File: config.mk
export PLATFORM = asap7
export DESIGN_NAME = serial_subtractor_flat
export DESIGN_NICKNAME = d
export VERILOG_FILES = /design/src/rtl/serial_subtractor_pkg.sv /design/src/rtl/serial_subtractor_if.sv /design/src/rtl/serial_subtractor_full_subtractor.sv /design/src/rtl/serial_subtractor.sv /design/src/flat_wrapper.sv
export SDC_FILE = /design/constraint.sdc
export NUM_CORES = 1
export LEC_CHECK = 0
export BUFFER_PORTS_ARGS = -buffer_cell BUFx2_ASAP7_75t_R
export CORE_MARGIN = 2
export CORE_UTILIZATION = 61
export CORNER = TC
export CTS_CLUSTER_DIAMETER = 5
export DETAILED_ROUTE_END_ITERATION = 8
export GPL_TIMING_DRIVEN = 0
export MAX_ROUTING_LAYER = M5
export PLACE_DENSITY_LB_ADDON = 0.08
export SYNTH_ARGS = -nofsm -noshare
export SYNTH_HDL_FRONTEND = slang
export SYNTH_SLANG_ARGS = --single-unit
File: constraint.sdc
# times in ps, capacitances in fF
create_clock -name clock -period 430 [get_ports clock]
set_input_delay 0 -clock clock [delete_from_list [all_inputs] [get_ports clock]]
set_output_delay 0 -clock clock [all_outputs]
set_load 2 [all_outputs]
File: src/rtl/serial_subtractor_pkg.sv
`default_nettype none
// ============================================================================
// Module   : serial_subtractor_pkg
// Purpose  : Shared state encoding and default width for the bit-serial
//            subtractor.
// Revision : 1.0 - initial release
// ============================================================================
package serial_subtractor_pkg;

  localparam int DEFAULT_WIDTH = 8;

  typedef enum logic [1:0] {
    IDLE  = 2'd0,
    SHIFT = 2'd1,
    DONE  = 2'd2
  } state_t;

endpackage
`default_nettype wire

File: src/rtl/serial_subtractor_if.sv
`default_nettype none
// ============================================================================
// Module   : serial_subtractor_if
// Purpose  : Request/result bundle between a requester (master) and the
//            bit-serial subtractor (slave).
// Revision : 1.0 - initial release
// ============================================================================
interface serial_subtractor_if
  import serial_subtractor_pkg::*;
#(
  parameter int WIDTH = DEFAULT_WIDTH
);

  logic             start;
  logic [WIDTH-1:0] a;
  logic [WIDTH-1:0] b;
  logic             busy;
  logic             done;
  logic [WIDTH-1:0] difference;
  logic             borrow;

  modport master (
    output start, a, b,
    input  busy, done, difference, borrow
  );

  modport slave (
    input  start, a, b,
    output busy, done, difference, borrow
  );

endinterface
`default_nettype wire

File: src/rtl/serial_subtractor_full_subtractor.sv
`default_nettype none
// ============================================================================
// Module   : full_subtractor
// Purpose  : Single-bit combinational full subtractor, d = a - b - bin.
// Revision : 1.0 - initial release
// ============================================================================
module full_subtractor (
  input  wire logic a,
  input  wire logic b,
  input  wire logic bin,
  output logic      bout,
  output logic      d
);

  // Difference bit and borrow-out of one bit position.
  always_comb begin
    d    = a ^ b ^ bin;
    bout = (~a & b) | (~(a ^ b) & bin);
  end

endmodule
`default_nettype wire

File: src/rtl/serial_subtractor.sv
`default_nettype none
// ============================================================================
// Module   : serial_subtractor
// Purpose  : Bit-serial unsigned subtractor, a - b, LSB first, one bit per
//            clock with a registered borrow chain and start/done handshake.
// Revision : 1.0 - initial release
// ============================================================================
module serial_subtractor
  import serial_subtractor_pkg::*;
#(
  parameter int WIDTH = DEFAULT_WIDTH
) (
  input  wire logic          clock,
  input  wire logic          reset_n,
  serial_subtractor_if.slave bus
);

  // Counter must be able to reach WIDTH without wrapping.
  localparam int CNT_W = $clog2(WIDTH + 1);

  state_t             state_q, state_d;
  logic [WIDTH-1:0]   a_q;
  logic [WIDTH-1:0]   b_q;
  logic [WIDTH-1:0]   res_q;
  logic [WIDTH-1:0]   diff_q;
  logic               bin_q;
  logic               borrow_q;
  logic [CNT_W-1:0]   cnt_q;

  logic               cell_d;
  logic               cell_bout;
  logic               last_bit;
  logic [WIDTH-1:0]   res_d;

  full_subtractor u_cell (
    .a    (a_q[0]),
    .b    (b_q[0]),
    .bin  (bin_q),
    .bout (cell_bout),
    .d    (cell_d)
  );

  assign last_bit = (cnt_q == CNT_W'(WIDTH - 1));
  // New result bit enters at the MSB so that after WIDTH shifts bit 0 is LSB.
  assign res_d    = {cell_d, res_q[WIDTH-1:1]};

  assign bus.difference = diff_q;
  assign bus.borrow     = borrow_q;

  // Next-state decode and state-derived handshake outputs.
  always_comb begin
    state_d  = state_q;
    bus.busy = 1'b0;
    bus.done = 1'b0;
    case (state_q)
      IDLE: begin
        if (bus.start) state_d = SHIFT;
      end
      SHIFT: begin
        bus.busy = 1'b1;
        if (last_bit) state_d = DONE;
      end
      DONE: begin
        bus.done = 1'b1;
        state_d  = IDLE;
      end
      default: state_d = IDLE;
    endcase
  end

  // FSM state plus operand, result, borrow and counter registers.
  always_ff @(posedge clock or negedge reset_n) begin
    if (!reset_n) begin
      state_q  <= IDLE;
      a_q      <= '0;
      b_q      <= '0;
      res_q    <= '0;
      diff_q   <= '0;
      bin_q    <= 1'b0;
      borrow_q <= 1'b0;
      cnt_q    <= '0;
    end else begin
      state_q <= state_d;
      case (state_q)
        IDLE: begin
          if (bus.start) begin
            a_q   <= bus.a;
            b_q   <= bus.b;
            res_q <= '0;
            bin_q <= 1'b0;
            cnt_q <= '0;
          end
        end
        SHIFT: begin
          a_q   <= a_q >> 1;
          b_q   <= b_q >> 1;
          res_q <= res_d;
          bin_q <= cell_bout;
          cnt_q <= cnt_q + CNT_W'(1);
          // Publish only on the final bit so outputs stay stable mid-operation.
          if (last_bit) begin
            diff_q   <= res_d;
            borrow_q <= cell_bout;
          end
        end
        default: ;
      endcase
    end
  end

endmodule
`default_nettype wire

File: src/flat_wrapper.sv
// flat-port wrapper written by rule: the top's interface ports become plain ports
module serial_subtractor_flat import serial_subtractor_pkg::*;
#(
  parameter int WIDTH = DEFAULT_WIDTH
)
  (clock, reset_n, bus_start, bus_a, bus_b, bus_busy, bus_done, bus_difference, bus_borrow);
  serial_subtractor_if #(.WIDTH(WIDTH)) bus_i ();
  input  wire logic clock;
  input  wire logic reset_n;
  input wire logic [$bits(bus_i.start)-1:0] bus_start;
  input wire logic [$bits(bus_i.a)-1:0] bus_a;
  input wire logic [$bits(bus_i.b)-1:0] bus_b;
  output wire logic [$bits(bus_i.busy)-1:0] bus_busy;
  output wire logic [$bits(bus_i.done)-1:0] bus_done;
  output wire logic [$bits(bus_i.difference)-1:0] bus_difference;
  output wire logic [$bits(bus_i.borrow)-1:0] bus_borrow;
  assign bus_i.start = bus_start;
  assign bus_i.a = bus_a;
  assign bus_i.b = bus_b;
  assign bus_busy = bus_i.busy;
  assign bus_done = bus_i.done;
  assign bus_difference = bus_i.difference;
  assign bus_borrow = bus_i.borrow;
  serial_subtractor #(.WIDTH(WIDTH)) u_core (.clock(clock), .reset_n(reset_n), .bus(bus_i));
endmodule
==> results of run 1 <==
## path summary, 6_finish.rpt
path / from / end / slack, ps / depth (start not counted)
worst max-delay path: u_core.state_q[0] / bus_busy / 167 / 5
worst min-delay path: reset_n / u_core.bus.difference[0] / 2 / 3
worst max register to register: u_core.state_q[0] / u_core.b_q[3] / 170 / 5
worst min register to register: u_core.res_q[7] / u_core.res_q[6] / 52 / 1
max in group asynchronous: reset_n / u_core.a_q[2] / 385 / 3
min in group clock: bus_a[3] / u_core.a_q[3] / 14 / 6
## registers in the layout, indices dropped and copies added, names as in the netlist
signal,cells
u_core.a_q,8
u_core.b_q,8
u_core.bin_q,1
u_core.bus.borrow,1
u_core.bus.difference,8
u_core.cnt_q,4
u_core.res_q,7
u_core.state_q,2
## report_power, final
part | internal (W) | switching (W)
Sequential | 0.000178 | 0.0000413
Clock | 0.0000303 | 0.0000346
Combinational | 0.000145 | 0.000139
## per-stage QoR
| step | instances | utilization, % | hold slack [ps] |
|---|---|---|---|
| 2_1_floorplan | 218 | - | -21.2 |
| 3_3_place_gp | 295 | 76.4 | 36.6 |
| 3_5_place_dp | 295 | 76.4 | 37.3 |
| 4_1_cts | 338 | 84.2 | 0.567 |
| 5_1_grt | 339 | 84.4 | 6.63 |
| 6_report | 339 | 84.4 | 2.00 |
## logic make-up after synthesis
family,synth area share (%)
AOI/OAI and AO/OA,24.8
buffers and inverters,9.05
DFF,53.3
and+or+nand+nor,11.9
adders and majority gates,0.736
other,0.158
## metal layers
layer / share of wire, % / global-route usage, %
M2: 35 / 13.3
M3: 50 / 12.2
M4: 11 / 2.21
M5: 3.5 / 2.23
M6: 0 / -
M7: 0 / -
## cells in the final DEF (no fill, tap or decap)
master	n
AND2x2	9
AND2x4	1
AND3x1	4
AO21x1	5
AO21x2	1
AO221x1	1
AO22x1	1
AO32x1	1
AOI21x1	21
BUFx10	1
BUFx2	76
BUFx6f	3
BUFx8	1
DFFASRHQNx1	39
FAx1	1
INVx1	31
INVx2	1
INVx3	4
NAND2x1	1
NAND2x2	1
NOR2x1	2
OA211x2	14
OA21x2	6
OAI21x1	2
OAI22x1	7
OR2x2	1
OR3x1	15
OR4x1	2
TIEHIx1	39
## area by class of cell
cell class	count	area (um^2)	share of cell area, %
flip-flops and latches	39	14.8	40.7
multi-input cells	96	10.4	28.6
repair buffers	65	4.74	13.0
tie cells	39	1.71	4.70
inverters	35	1.63	4.49
well taps	48	1.40	3.85
plain buffers	9	0.875	2.41
clock buffers	7	0.744	2.05
clock inverters	1	0.0729	0.201
## worst register-to-register path: stages, from the launching register on
cell and delay, ps:
DFFASRHQNx1 71, BUFx2 39, BUFx2 42, OR3x1 34, OA211x2 39, AOI21x1 15
==> flow_summary.ini, run 1 <==
[setup_path]
cpPeakStageDelay_ps = 69
cp.buffers_inverters = 4
crit_slowest_cell = DFFASRHQNx1
crit_family = buffers and inverters
crit_path_end_kind = output port
start_kind = register
critPathKind = register to output port
critPathRequiredTime_ps = 430
cp_data_arrival_time_ps = 263
worstPathCellList = INVx2, NAND2x2, INVx3, BUFx6f, BUFx2
cp_max_fo = 10

[power]
worst_ir_drop_vdd_v = 0.00349
pwr_density_cell_mw_per_mm2 = 15600
power.leakage_nw = 23.0
total_power_w = 0.000567

[timing]
timing.fmax_mhz = 3800
post-route-min-period_ps = 263
rsz0062_at_grt = no
fin_skew_ps = 4.98
tightestPinTransition_ps = 176
setup_viol = 0
slew_headroom_pct = 45.0
period_share_pct = 61.3
slew_viol_final = 0
hold_viol = 0
fin_ws_ps = 167
setup-tns-final_ps = 0

[yosys]
synth_cell_types = 27
synthCells = 180
synth_commonest_cells = DFFASRHQNx1, INVx1, AOI21x1
synth_area_per_cell_um2 = 0.154
synth_area_um2 = 27.7
synth_top_area_cell = DFFASRHQNx1
ys.flop_type = DFFASRHQNx1
synth-seq-area-share_pct = 53.3
ys_warn_count = 1
synth.most_common_cell = DFFASRHQNx1
synth_area_leaders = DFFASRHQNx1, AOI21x1, OA211x2
ys_seq_elements = 39
synth_top_area_share_pct = 53.3
ys_async_sr_fraction_pct = 100

[cts]
cts_resized = 0
insertion_delay_ps = 53
cts-root-buf = BUFx2
postCtsSetupBuffers = 0
path_clk_slew_ps = 36
cts_made_buffers = 5
clock_sinks = 39
h-tree-depth = 2
cts_tree = built
clk_path_buf_depth = 2
hold_buffers = 35

[placed_design]
gp_congestion = 0.568
dpl_cell_area_um2 = 32.9
portBuffers = 29
dp_hpwl_um = 359
preCtsSetupSlack_ps = 180

[layout]
nets = 310
diodes = 0
area_growth_pct = 31.1
final_area_um2 = 36.3
drive_above_1_share_pct = 40.9
nFillCells = 181

[floorplanning]
placementRows = 24
die_h_um = 10.7
ios = 30
die_area_um2 = 115
core_um2 = 43.0
die_w_um = 10.7
start_util_pct = 64.4

[detailed_routing]
dr_wl_m4_um = 62
drc = 0
detail-route-antenna-nets = 0
wl_per_cell_um = 1.59
wl_m3_um = 271
drt_pass1_iterations = 3
drt-m2-wl_um = 187
avgViaCountPerCell = 6.12
first_iter_violations = 33
wl_um = 540
via_count = 2074

[grt]
grt_overflow = 0
grt_first_pass_wirelength_um = 909
grt_max_degree = 40
grt_pass1_vias = 1985
grt_usage_pct = 7.98

[worst_hold_path]
hp-class = input pin to asynchronous set/reset pin

[job]
cap_violations = 0

[run_status]
status = finished clean
Note: power is estimated with default switching activity, not from simulation.
==> run 2: changes to the inputs <==
- ABC_AREA: unset -> 1
- CORE_UTILIZATION: 61 -> 52
- clock period: 430 -> 230 ps (I/O delays scaled with it)
==> flow_summary.ini, run 2 <==
[run_status]
status = finished clean

[grt]
grt_first_pass_wirelength_um = 962
grt_pass1_vias = 2129
grt_overflow = 0
grt_max_degree = 40
grt_usage_pct = 6.93

[setup_path]
cpPeakStageDelay_ps = 82
cp_data_arrival_time_ps = 225
crit_path_end_kind = output port
critPathKind = register to output port
r2r_end = u_core.b_q[5]
rr_worst_depth = 6
cp_max_fo = 10
crit_path_frequent_cell = BUFx6f
crit_slowest_cell = DFFASRHQNx1
worstPathCellList = NOR2x2, BUFx6f, BUFx6f
ff2ff_setup_slack_ps = 8
start_kind = register
r2r-start = u_core.state_q[0]
critPathRequiredTime_ps = 230

[cts]
h-tree-depth = 2
cts-root-buf = BUFx2
cts_tree = built
clock_sinks = 39
path_clk_slew_ps = 36
clk_path_buf_depth = 2
cts_made_buffers = 5
insertion_delay_ps = 53

[floorplanning]
placementRows = 27
ios = 30
start_util_pct = 55.6
die_h_um = 11.7
die_area_um2 = 137
die_w_um = 11.7
core_um2 = 55.5

[detailed_routing]
wl_um = 559
detail-route-antenna-nets = 0
drt-m2-wl_um = 208
wl_per_cell_um = 1.41
avgViaCountPerCell = 5.59
top_layer = M5
via_count = 2214
dr_wl_m4_um = 47
drc = 0
first_iter_violations = 71
drt_pass1_iterations = 3
wl_m3_um = 272

[yosys]
ys_warn_count = 1
synth_area_leaders = DFFASRHQNx1, OAI21x1, INVx1
synth_area_per_cell_um2 = 0.151
ys_seq_elements = 39
synth_top_area_cell = DFFASRHQNx1
ys.flop_type = DFFASRHQNx1
synth_cell_types = 25
synth_commonest_cells = DFFASRHQNx1, OAI21x1, INVx1
synth_area_um2 = 30.9
synth_top_area_share_pct = 47.9
synth-seq-area-share_pct = 47.9
synthCells = 205
ys_async_sr_fraction_pct = 100

[timing]
rsz0062_at_grt = yes
slew_viol_final = 0
fin_ws_ps = 4.78
period_share_pct = 97.9
tightestPinTransition_ps = 169
post-route-min-period_ps = 225
timing.fmax_mhz = 4440
slew_headroom_pct = 47.3
fin_skew_ps = 5.53
hold_viol = 0
setup-tns-final_ps = 0
setup_viol = 0

[power]
power.leakage_nw = 29.0
worst_ir_drop_vdd_v = 0.00617
pwr_density_cell_mw_per_mm2 = 25700

[worst_hold_path]
hp-class = input pin to asynchronous set/reset pin

[layout]
drive_above_1_share_pct = 42.1
final_util_pct = 75.5
nFillCells = 285
area_growth_pct = 35.8
nets = 362
diodes = 0
mostFrequentLayoutCells = BUFx2, OAI21x1, DFFASRHQNx1, TIEHIx1, INVx1
final_common_cell = BUFx2

[placed_design]
portBuffers = 29
preCtsSetupSlack_ps = -11.4
gp_congestion = 0.586
dp_hpwl_um = 374

[job]
cap_violations = 0
run 2: cell types whose count changed in the layout (fill, tap and decap cells not counted), moves of 7 or more:
cell	before	now
OAI21x1	2	39
AOI21x1	21	1
NOR2x1	2	18
OR3x1	15	0
OA211x2	14	0
BUFx3	0	13
OR2x2	1	13
AND2x2	9	0
AO22x2	0	9
BUFx2	76	85
NAND3x1	0	9
INVx1	31	38
NAND2x1	1	8
OAI22x1	7	0
run 2: logic make-up after synthesis:
logic type,count (synthesis),synth area share (%)
AOI/OAI and AO/OA,54,21.1
xor gates and xnor gates,1,0.519
adders and majority gates,1,0.661
buffers and inverters,50,9.35
DFF,39,47.9
other,1,0.142
and+or+nand+nor,59,20.3
run 2: repair_timing:
item | in CTS | in global routing
endpoints found under the setup margin | 21 | 25
hold buffers | 52 | 0
pin swaps | 1 | 2
resized for setup | 6 | 1
hold endpoints to repair | 57 | 0
setup buffers | 4 | 7
run 2: per-layer routing:
layer / global-route usage, % / up-vias
M1: - / 871
M5: 2.19 / 0
M2: 11.5 / 1214
M3: 10.4 / 108
M6: - / 0
M4: 1.93 / 21
M7: - / -
run 2: cell type report:
class	count	area, um^2	area share [%]
buffer	8	1.02	2.43
clock buffer	7	0.744	1.77
inverter	42	1.94	4.62
multi-input combinational	115	13.2	31.5
sequential	39	14.8	35.3
tap	54	1.57	3.76
tie	39	1.71	4.07
timing repair buffer	92	6.94	16.6
run 2: power by group:
part	internal [W]	leakage [nW]	total (W)	switching [W]
clock network	0.0000549	0.887	0.000117	0.0000623
registers	0.000314	6.44	0.000360	0.0000467
logic	0.000264	21.7	0.000600	0.000336
total	0.000633	29.0	0.00108	0.000445
run 2: worst max-delay path, delay by kind of cell, from the launching register on:
family	cells	cell delay, ps
buffers and inverters	2	49
flip-flops	1	82
AND/OR/NAND/NOR	1	37
run 2: worst max path at each step:
stage | endpoint | slack [ps] | cells after the start | from
global route | bus_busy | -2 | 3 | u_core.state_q[0]
global placement | u_core.bus.difference[5] | -11 | 6 | u_core.state_q[1]
CTS | bus_busy | -3 | 3 | u_core.state_q[0]
floorplan | u_core.bus.difference[0] | 6 | 6 | u_core.state_q[1]
finish | bus_busy | 5 | 3 | u_core.state_q[0]
detailed placement | u_core.bus.difference[5] | -11 | 6 | u_core.state_q[1]
run 2: stage by stage:
stage | instance area, um^2 | total power, W | cells | hold slack [ps]
after global routing | 41.9 | 0.00112 | 396 | 7.57
after floorplan | 32.5 | 0.000830 | 243 | -21.2
after CTS | 41.3 | 0.00106 | 389 | 5.30
after global placement | 36.2 | 0.000902 | 326 | 23.4
after detailed placement | 36.2 | 0.000909 | 326 | 23.5
final | 41.9 | 0.00108 | 396 | 5.03
==> run 3: changes to the inputs <==
- CORE_UTILIZATION: 52 -> 62
- clock period: 230 -> 290 ps (I/O delays scaled with it)
==> flow_summary.ini, run 3 (synthesis results as in run 2) <==
[setup_path]
cp_max_fo = 10
rr_worst_depth = 6
r2r-start = u_core.state_q[1]
r2r_end = u_core.b_q[1]
crit_path_end_kind = output port
start_kind = register
cp_data_arrival_time_ps = 259
cp-startpoint = u_core.state_q[1]
ff2ff_setup_slack_ps = 36
critPathKind = register to output port
critPathRequiredTime_ps = 290

[detailed_routing]
drt_pass1_iterations = 4
first_iter_violations = 66
wl_um = 588
detail-route-antenna-nets = 0
avgViaCountPerCell = 5.77
wl_per_cell_um = 1.54
drc = 0
via_count = 2204

[floorplanning]
die_w_um = 11.1
die_h_um = 11.1
start_util_pct = 65.7
core_um2 = 47.0
die_area_um2 = 122
ios = 30
placementRows = 25

[cts]
postCtsSetupBuffers = 0
path_clk_slew_ps = 38
h-tree-depth = 2
clock_sinks = 39
cts_tree = built
hold_buffers = 52
cts-root-buf = BUFx2
cts_resized = 0
clk_path_buf_depth = 2
insertion_delay_ps = 54
cts_made_buffers = 5

[placed_design]
dpl_cell_area_um2 = 36.1
preCtsSetupSlack_ps = 49.2
gp_congestion = 0.585
dp_hpwl_um = 374
portBuffers = 29

[timing]
tightestPinTransition_ps = 169
timing.fmax_mhz = 3860
period_share_pct = 89.3
slew_viol_final = 0
slew_headroom_pct = 47.1
fin_ws_ps = 31.0
hold_viol = 0
setup_viol = 0
post-route-min-period_ps = 259
rsz0062_at_grt = no
fin_skew_ps = 5.58
setup-tns-final_ps = 0

[layout]
mostFrequentLayoutCells = BUFx2, OAI21x1, DFFASRHQNx1, TIEHIx1, INVx1
nets = 351
nFillCells = 200
drive_above_1_share_pct = 40.1
final_common_cell = BUFx2
area_growth_pct = 31.1
diodes = 0
final_area_um2 = 40.5

[worst_hold_path]
hp-class = input pin to asynchronous set/reset pin

[job]
cap_violations = 0

[run_status]
status = finished clean

[grt]
grt_pass1_vias = 2167
grt_overflow = 0
grt_max_degree = 40
grt_first_pass_wirelength_um = 965
grt_usage_pct = 7.87

[power]
pwr_density_cell_mw_per_mm2 = 20300
power.leakage_nw = 27.2
worst_ir_drop_vdd_v = 0.00500
run 3: critical path: stages, from the launching register on:
cell and delay, ps:
DFFASRHQNx1 87, INVx2 19, NOR2x2 31, BUFx3 39, BUFx2 26
run 3: final cells by class:
class	instances	area, um^2	area share [%]
buffer	8	0.948	2.34
clock buffer	6	0.437	1.08
clock inverter	2	0.146	0.360
inverter	42	1.94	4.79
multi-input combinational	115	13.2	32.5
sequential	39	14.8	36.5
tap	50	1.46	3.60
tie	39	1.71	4.21
timing repair buffer	81	5.90	14.6
run 3: stage by stage:
step / power, W / util [%] / hold WS [ps] / std cells
global placement: 0.000713 / 76.8 / 23.4 / 322
floorplan: 0.000658 / - / -21.2 / 243
finish: 0.000824 / 86.1 / 3.70 / 382
global route: 0.000851 / 86.1 / 0.797 / 382
detailed placement: 0.000721 / 76.8 / 23.9 / 322
CTS: 0.000818 / 86.1 / 1.12 / 382
run 3: per-layer routing:
metal / wire length [um] / up-vias / global-route usage (%)
M7: 0 / - / -
M6: 0 / 0 / -
M5: 28 / 0 / 2.58
M4: 42 / 20 / 1.73
M3: 306 / 117 / 12.9
M2: 210 / 1217 / 12.1
M1: - / 850 / -
run 3: worst max-delay path by stage:
stage                                     endpoint  depth (start not counted)
after global routing                      bus_busy                          4
after global placement    u_core.bus.difference[5]                          6
after floorplan           u_core.bus.difference[0]                          6
after CTS                                 bus_busy                          4
after detailed placement  u_core.bus.difference[5]                          6
final                                     bus_busy                          4
run 3: power breakdown:
part,switching [W],internal [W]
combinational,0.000268,0.000193
sequential,0.0000388,0.000248
clock,0.0000525,0.0000238
